[src/rtl/opti_sos_tdm.sv]
// Time-multiplexed Direct-Form-I biquad shared by NCH channels, one multiplier, five products per sample.
// Build option: define OPTI_SOS_SAT_EN to clamp the rounded result instead of wrapping it to DW bits.
module opti_sos_tdm #(
  parameter int DW   = 24,
  parameter int FRAC = 22,
  parameter int NCH  = 4,
  parameter int CHW  = 2
) (
  input  logic                  clk,
  input  logic                  rst_n,
  input  logic                  i_clr,
  input  logic signed [DW-1:0]  i_b0,
  input  logic signed [DW-1:0]  i_b1,
  input  logic signed [DW-1:0]  i_b2,
  input  logic signed [DW-1:0]  i_a1,
  input  logic signed [DW-1:0]  i_a2,
  input  logic                  i_in_valid,
  output logic                  o_in_ready,
  input  logic [CHW-1:0]        i_in_ch,
  input  logic signed [DW-1:0]  i_in_data,
  output logic                  o_out_valid,
  input  logic                  i_out_ready,
  output logic [CHW-1:0]        o_out_ch,
  output logic signed [DW-1:0]  o_out_data,
  output logic                  o_err_ch
);

  localparam int ACCW = 2*DW + 3;
  localparam int IW   = (NCH > 1) ? $clog2(NCH) : 1;
  localparam logic signed [ACCW-1:0] RND  = ACCW'(1) << (FRAC-1);
  localparam logic signed [ACCW-1:0] SMAX = {{(ACCW-DW+1){1'b0}}, {(DW-1){1'b1}}};
  localparam logic signed [ACCW-1:0] SMIN = {{(ACCW-DW+1){1'b1}}, {(DW-1){1'b0}}};

  typedef enum logic [2:0] {S_IDLE, S_M0, S_M1, S_M2, S_M3, S_M4, S_OUT} state_t;

  state_t                  r_state;
  state_t                  w_nextState;
  logic                    r_live;
  logic [CHW-1:0]          r_ch;
  logic signed [DW-1:0]    r_x;
  logic signed [ACCW-1:0]  r_acc;
  logic [CHW-1:0]          r_outCh;
  logic signed [DW-1:0]    r_outData;
  logic                    r_err;
  logic signed [DW-1:0]    r_x1 [0:NCH-1];
  logic signed [DW-1:0]    r_x2 [0:NCH-1];
  logic signed [DW-1:0]    r_y1 [0:NCH-1];
  logic signed [DW-1:0]    r_y2 [0:NCH-1];

  logic [IW-1:0]           w_idx;
  logic                    w_accept;
  logic                    w_chOk;
  logic signed [DW-1:0]    w_mulA;
  logic signed [DW-1:0]    w_mulB;
  logic                    w_neg;
  logic signed [2*DW-1:0]  w_prod;
  logic signed [ACCW-1:0]  w_prodExt;
  logic signed [ACCW-1:0]  w_term;
  logic signed [ACCW-1:0]  w_accNext;
  logic signed [ACCW-1:0]  w_rnd;
  logic signed [ACCW-1:0]  w_shift;
  logic signed [DW-1:0]    w_red;

  assign w_idx      = r_ch[IW-1:0];
  assign w_accept   = i_in_valid & o_in_ready;
  assign w_chOk     = (int'(i_in_ch) < NCH);
  assign o_out_ch   = r_outCh;
  assign o_out_data = r_outData;
  assign o_err_ch   = r_err;

  always_ff @(posedge clk or negedge rst_n) begin
    if (!rst_n) r_state <= S_IDLE;
    else        r_state <= w_nextState;
  end

  always_comb begin
    w_nextState = r_state;
    o_in_ready  = r_live && (r_state == S_IDLE);
    o_out_valid = (r_state == S_OUT);
    if (i_clr) begin
      w_nextState = S_IDLE;
    end else begin
      case (r_state)
        S_IDLE:  if (w_accept && w_chOk) w_nextState = S_M0;
        S_M0:    w_nextState = S_M1;
        S_M1:    w_nextState = S_M2;
        S_M2:    w_nextState = S_M3;
        S_M3:    w_nextState = S_M4;
        S_M4:    w_nextState = S_OUT;
        S_OUT:   if (i_out_ready) w_nextState = S_IDLE;
        default: w_nextState = S_IDLE;
      endcase
    end
  end

  // Operand select for the single shared multiplier; feedback terms are subtracted.
  always_comb begin
    w_mulA = '0;
    w_mulB = '0;
    w_neg  = 1'b0;
    case (r_state)
      S_M0:    begin w_mulA = i_b0; w_mulB = r_x;         end
      S_M1:    begin w_mulA = i_b1; w_mulB = r_x1[w_idx]; end
      S_M2:    begin w_mulA = i_b2; w_mulB = r_x2[w_idx]; end
      S_M3:    begin w_mulA = i_a1; w_mulB = r_y1[w_idx]; w_neg = 1'b1; end
      S_M4:    begin w_mulA = i_a2; w_mulB = r_y2[w_idx]; w_neg = 1'b1; end
      default: begin w_mulA = '0;   w_mulB = '0;          end
    endcase
  end

  assign w_prod    = (2*DW)'(w_mulA) * (2*DW)'(w_mulB);
  assign w_prodExt = ACCW'(w_prod);
  assign w_term    = w_neg ? -w_prodExt : w_prodExt;
  assign w_accNext = (r_state == S_M0) ? w_term : (r_acc + w_term);
  assign w_rnd     = w_accNext + RND;
  assign w_shift   = w_rnd >>> FRAC;

  always_comb begin
    w_red = DW'(w_shift);
`ifdef OPTI_SOS_SAT_EN
    if (w_shift > SMAX)      w_red = DW'(SMAX);
    else if (w_shift < SMIN) w_red = DW'(SMIN);
`else
    if (w_shift > SMAX)      w_red = DW'(w_shift);
    else if (w_shift < SMIN) w_red = DW'(w_shift);
`endif
  end

  always_ff @(posedge clk or negedge rst_n) begin
    if (!rst_n) begin
      r_live    <= 1'b0;
      r_ch      <= '0;
      r_x       <= '0;
      r_acc     <= '0;
      r_outCh   <= '0;
      r_outData <= '0;
      r_err     <= 1'b0;
    end else begin
      r_live <= 1'b1;
      r_err  <= w_accept & ~w_chOk & ~i_clr;
      if (w_accept) begin
        r_ch <= i_in_ch;
        r_x  <= i_in_data;
      end
      if (r_state inside {S_M0, S_M1, S_M2, S_M3, S_M4}) r_acc <= w_accNext;
      if ((r_state == S_M4) && !i_clr) begin
        r_outData <= w_red;
        r_outCh   <= r_ch;
      end
    end
  end

  // History advances only when the output is actually taken; y history keeps the emitted value.
  always_ff @(posedge clk or negedge rst_n) begin
    if (!rst_n) begin
      for (int i = 0; i < NCH; i++) begin
        r_x1[i] <= '0;
        r_x2[i] <= '0;
        r_y1[i] <= '0;
        r_y2[i] <= '0;
      end
    end else if (i_clr) begin
      for (int i = 0; i < NCH; i++) begin
        r_x1[i] <= '0;
        r_x2[i] <= '0;
        r_y1[i] <= '0;
        r_y2[i] <= '0;
      end
    end else if ((r_state == S_OUT) && i_out_ready) begin
      r_x2[w_idx] <= r_x1[w_idx];
      r_x1[w_idx] <= r_x;
      r_y2[w_idx] <= r_y1[w_idx];
      r_y1[w_idx] <= r_outData;
    end
  end

endmodule

[config.mk]
export PLATFORM = asap7
export DESIGN_NAME = opti_sos_tdm
export DESIGN_NICKNAME = d
export VERILOG_FILES = /design/src/rtl/opti_sos_tdm.sv
export SDC_FILE = /design/constraint.sdc
export NUM_CORES = 2
export LEC_CHECK = 0
export BUFFER_PORTS_ARGS = -buffer_cell BUFx2_ASAP7_75t_R
export CAP_MARGIN = 30
export CORE_ASPECT_RATIO = 0.5
export CORE_MARGIN = 2
export CORE_UTILIZATION = 50
export CORNER = TC
export CTS_BUF_LIST = BUFx8_ASAP7_75t_R
export DETAILED_ROUTE_END_ITERATION = 16
export HOLD_SLACK_MARGIN = 12.0
export PLACE_DENSITY_LB_ADDON = 0.1
export SLEW_MARGIN = 20
export SYNTH_ARGS = -nofsm -noshare
export SYNTH_HDL_FRONTEND = slang
export SYNTH_SLANG_ARGS = --single-unit
[constraint.sdc]
# times in ps, capacitances in fF
create_clock -name clk -period 3810 [get_ports clk]
set_input_delay 571.5 -clock clk [delete_from_list [all_inputs] [get_ports clk]]
set_output_delay 571.5 -clock clk [all_outputs]
set_load 2 [all_outputs]
# Yosys cells after proc, flatten, opt, wreduce, memory -nomap -nowiden
# Index checks and enable logic that the tools add are counted.
# W data, S select, Z words.
totals:
  latchBits: 0
  mem_bits_rw: 0
  register_bits: 491
  memories: 0
  rom_bits: 0
classes:
  n_addsub: 3
  multipliers: 1
  n_div: 0
  bitwise: 2
  n_lt_le_gt_ge: 2
  n_eq_ne: 8
  n_shift: 0
  mux: 35
  n_reduce_logical: 10
op_table:
  columns: ["operator", "n"]
  rows:
  - ["$mux W96", 8]
  - ["$bwmux W96", 4]
  - ["$pmux W24 S5", 2]
  - ["$mux W24", 9]
  - ["$bmux W24 S2", 4]
  - ["$mux W51", 2]
  - ["$add A51 B51 Y51", 1]
  - ["$neg A48 Y51", 1]
  - ["$demux W24 S2", 1]
  - ["$mul A24 B24 Y48", 1]
  - ["$add A46 B23 Y46 const B", 1]
  - ["$pmux W3 S7", 1]
  - ["$eq A3 B3 Y1 const B", 3]
  - ["$mux W3", 3]
  - ["$eq A3 B2 Y1 const B", 2]
  - ["$reduce_bool A5 Y1", 1]
  - ["$logic_and A1 B1 Y1", 4]
  - ["$eq A3 B1 Y1 const B", 1]
  - ["$ge A3 B3 Y1 const B", 1]
  - ["$logic_not A3 Y1", 1]
  - ["$lt A3 B1 Y1 const B", 1]
  - ["$ne A3 B2 Y1 const B", 1]
  - ["$ne A3 B3 Y1 const B", 1]
  - ["$not A2 Y3", 1]
  - ["6 further kinds", 6]

# Logic depth before layout (Yosys ltp)
depth:
  depth_word: 11
  mapped_depth: 58

# Worst setup path before layout
# Ideal clock, no wire load.
synth_timing:
  path_kind: "input-to-reg"
  startpoint: "input i_b0[0]"
  endpoint: "register r_outData[23], in the netlist o_out_data[23]"
  t_arrival_ps: 2044.5
  path_buffers: 5
  path_stages: 42
  required_ps: 3791.2
  setup_slack_ps: 1746.8
  path_cell_list: "AND2x2 -> AO21x1 -> AO22x1 -> AO21x1 -> BUFx3 -> BUFx2 -> BUFx2 -> AND2x2 -> FAx1 -> INVx1 -> FAx1 -> INVx1 -> AND3x1 -> XNOR2x2 -> FAx1 -> INVx1 -> FAx1 -> OR4x1 -> (+6 left out) -> AND3x1 -> OR5x1 -> OR4x1 -> OR4x1 -> BUFx6f -> OR4x1 -> OAI21x1 -> XNOR2x2 -> MAJx2 -> AND3x1 -> OA211x2 -> OR3x1 -> AO21x1 -> XNOR2x2 -> AND4x2 -> AND5x1 -> XNOR2x1 -> AO21x2"
synth_via:
  elab_chain_len: 7
synth_rtl:
  columns: ["item", "line", "text"]
  rows:
  - ["from (decl)", "12", "input logic signed [DW-1:0] i_b0,"]
  - ["$pmux W24 S5 *", "101", "case (r_state)"]
  - ["$mul A24 B24 Y48 *", "111", "assign w_prod = (2*DW)'(w_mulA) * (2*DW)'(w_mulB);"]
  - ["$neg A48 Y51", "113", "assign w_term = w_neg ? -w_prodExt : w_prodExt;"]
  - ["$mux W51 *", "113", null]
  - ["$add A51 B51 Y51", "114", "assign w_accNext = (r_state == S_M0) ? w_term : (r_acc + w_term);"]
  - ["$mux W51 *", "114", null]
  - ["$add A46 B23 Y46 *", "115", "assign w_rnd = w_accNext + RND;"]
  - ["to (signal assigned)", "147", "r_outData <= w_red;"]
  - ["to (decl)", "43", "logic signed [DW-1:0] r_outData;"]
# Mark *: on every way between the ends. The rest lies on a longest branch, timed or not.
# A chain may end at the register's enable or synchronous reset.

# Final worst setup path
layout_timing:
  startpoint: "input i_b0[5]"
  endpoint: "register r_outData[23], in the netlist o_out_data[23]"
# The elaborated chain is that of the path after synthesis.

==> impl_metrics.tcl <==
set metrics [dict create \
    slowest_delay_ps 133 \
    yosys-top-cells-area "DFFASRHQNx1 23%, FAx1 14%, AND2x2 7.0%" \
    critPathMaxFanout 24 \
    critPathBufInv 3 \
    synth-xor-area-share_pct 6.88 \
    synth_area_sq_um 802 \
    dp_hpwl_um 15500 \
    ys_types 58 \
    ys_seq_elements 486 \
    die_h_um 32.3 \
    period_needed_ps 2281 \
    dr.pass1.iters 4 \
    final_hold_viol_count 0 \
    setup.worst_path.end_class "flop" \
    cts_buffer_depth 3 \
    crit_required_ps 3886 \
    dpl_worst_slack_ps 1452 \
    grt_pass1_wl_um 32000 \
    hold_class "reg2reg" \
    synth_compound_area_share_pct 23.1 \
    slew_headroom_pct -10.6 \
    yosys.area.top_type "DFFASRHQNx1" \
    cts.clk_slew.worst_paths_ps 15 \
    slowest_stage "FAx1" \
    cts_setup_buffers 0 \
    synth_commonest_cells "1,197 x INVx1, 643 x AND2x2, 548 x FAx1" \
    synth_comb_area_leader "compound AO/OA/AOI/OAI gates" \
    synth-async-reset-ratio_pct 100 \
    ys.flop_type "DFFASRHQNx1" \
    area_growth_pct 4.41 \
    die-area_sq_um 1960 \
    yosysMostFrequentCell "INVx1" \
    grt_pass1_vias 55400 \
    initial_utilization_pct 50.5 \
    dp_cells 7080 \
    drtAntennaViolNets 0 \
    drv_cap 0 \
    vias_per_cell 8.41 \
    cts_resized 0 \
    num_vias 60500 \
    fin_tns_setup_ps 0 \
    clock_sinks 486 \
    clock_latency_ps 99 \
    ios 180 \
    final_max_slew_viol_count 50 \
    drcViolationCount 0 \
    place.gp.congestion 0.601 \
    grt_max_degree 160 \
    final.period_utilization_pct 59.9 \
    rsz0062_at_grt "false" \
    cts_tree "built" \
    grt_usage_pct 12.8 \
    fmax_mhz 438 \
    worst-slew-pin-transition_ps 354 \
    num_rows 104 \
    violations "max-slew violations" \
    path_common_cell "FAx1" \
    die_w_um 60.6 \
    fin_cells 7190 \
    cts_buffers 58 \
    status "finished with violations" \
    hold_buffers 0 \
    finalSetupViolations 0 \
    antenna_cells 0 \
    fin_nets 7531 \
    drive_above_1_share_pct 29.8 \
    seq_area_frac_synth_pct 23.0 \
    routed_wl_um 21300 \
    portBuffers 178 \
    cts-root-buf "BUFx8" \
    postSynthAreaPerCell_sq_um 0.124 \
    startpoint_type "input pin" \
    p_leak_uw 0.717 \
    drt_iter0_drc 1391 \
    crit_family "simple AND/OR/NAND/NOR gates" \
    core_area_sq_um 1590 \
    crit_arrival_ps 2357 \
    yosysWarnings 1 \
    yosys.area_share.simple_pct 20.9 \
    setup_ws_ps 1529 \
    power_density_nw_per_um2 1080 \
    synthCells 6465 \
    ir_drop_uv 727 \
    grt_overflow 0 \
    clock-skew-final_ps 10.4 \
    synth_top_area_share_pct 23.0 \
    synth_fa_ha_area_share_pct 15.5 \
    wire_per_inst_um 2.96 \
    critical_path_class "in2reg" \
    htree_levels 2 \
]
==> layout make-up <==
type                       count  area, sq um
clock buffer                  68         11.9
clock inverter                36         2.43
fill                        8417          750
inverter                    1200         52.6
multi-input combinational   4333          532
sequential                   486          184
tap                          314         9.16
tie                          488         21.3
timing repair buffer         265         23.8
==> report_power, final <==
group / internal [uW] / leakage [uW] / switching [uW]
Clock: 62.6 / 0.0180 / 57.6
Combinational: 277 / 0.628 / 379
Sequential: 105 / 0.0706 / 20.4
Total: 444 / 0.717 / 457
==> flip-flops by register name, summed over array words and instances, names as in the netlist <==
name        cells
o_out_ch        2
o_out_data     24
r_acc          46
r_ch            2
r_live          1
r_state         3
r_x            24
r_x1           96
r_x2           96
r_y1           96
r_y2           96
==> placed cells by master (no fill, tap or decap), drive strengths merged, types with 195 or more instances in the layout <==
cell	count
BUF	333
TIEHI	487
DFFASRHQN	486
NAND2	350
OA21	195
OA211	198
AO21	330
XNOR2	229
OAI22	273
FA	548
AND2	643
INV	1234
NOR2	197
==> worst reg2reg max path, delay by kind of cell (launching register included) <==
family	cells	stage delay (ps)
simple gates	16	708
flops	1	60
compound gates	11	452
xor+xnor	4	160
buf+inv	6	359
fa+ha+maj	4	401
==> worst paths after layout <==
check                                     from                         end  slack, ps  cells after the start
max                                    i_b0[5]  o_out_data[23]$_DFFE_PN0P_       1529                     37
min                        r_y2[4]$_DFFE_PN0P_         r_y2[4]$_DFFE_PN0P_         56                      1
max reg2reg                r_ch[0]$_DFFE_PN0P_  o_out_data[23]$_DFFE_PN0P_       1648                     41
min reg2reg                r_y2[4]$_DFFE_PN0P_         r_y2[4]$_DFFE_PN0P_         56                      1
max in group asynchronous                rst_n        r_x2[15]$_DFFE_PN0P_       2972                      6
min in group asynchronous                rst_n        r_acc[1]$_DFFE_PN0P_        470                      1
==> per-stage QoR <==
stage | instance area (sq um) | utilization, % | hold WS (ps) | power (uW)
after floorplan | 823 | - | 53.5 | 690
after global routing | 837 | 52.7 | 56.6 | 934
after global placement | 820 | 51.6 | 55.2 | 769
after CTS | 836 | 52.6 | 55.8 | 895
after detailed placement | 821 | 51.7 | 55.7 | 773
final | 837 | 52.7 | 55.5 | 902
==> per-layer routing <==
layer | track usage, % | part of all wire [%] | wire, um
M2 | 30.9 | 36 | 7650
M3 | 26.2 | 49 | 10400
M4 | 3.39 | 13 | 2720
M5 | 1.67 | 2.2 | 468
M6 | 0 | 0 | 0
M7 | 0 | 0 | 0
==> cells by family after synthesis <==
family | count (synthesis)
DFF | 486
other | 2
AOI/OAI and AO/OA | 1508
adders and majority gates | 643
buffers and inverters | 1644
and+or+nand+nor | 1839
xor gates and xnor gates | 343
(Power assumes the default switching activity.)
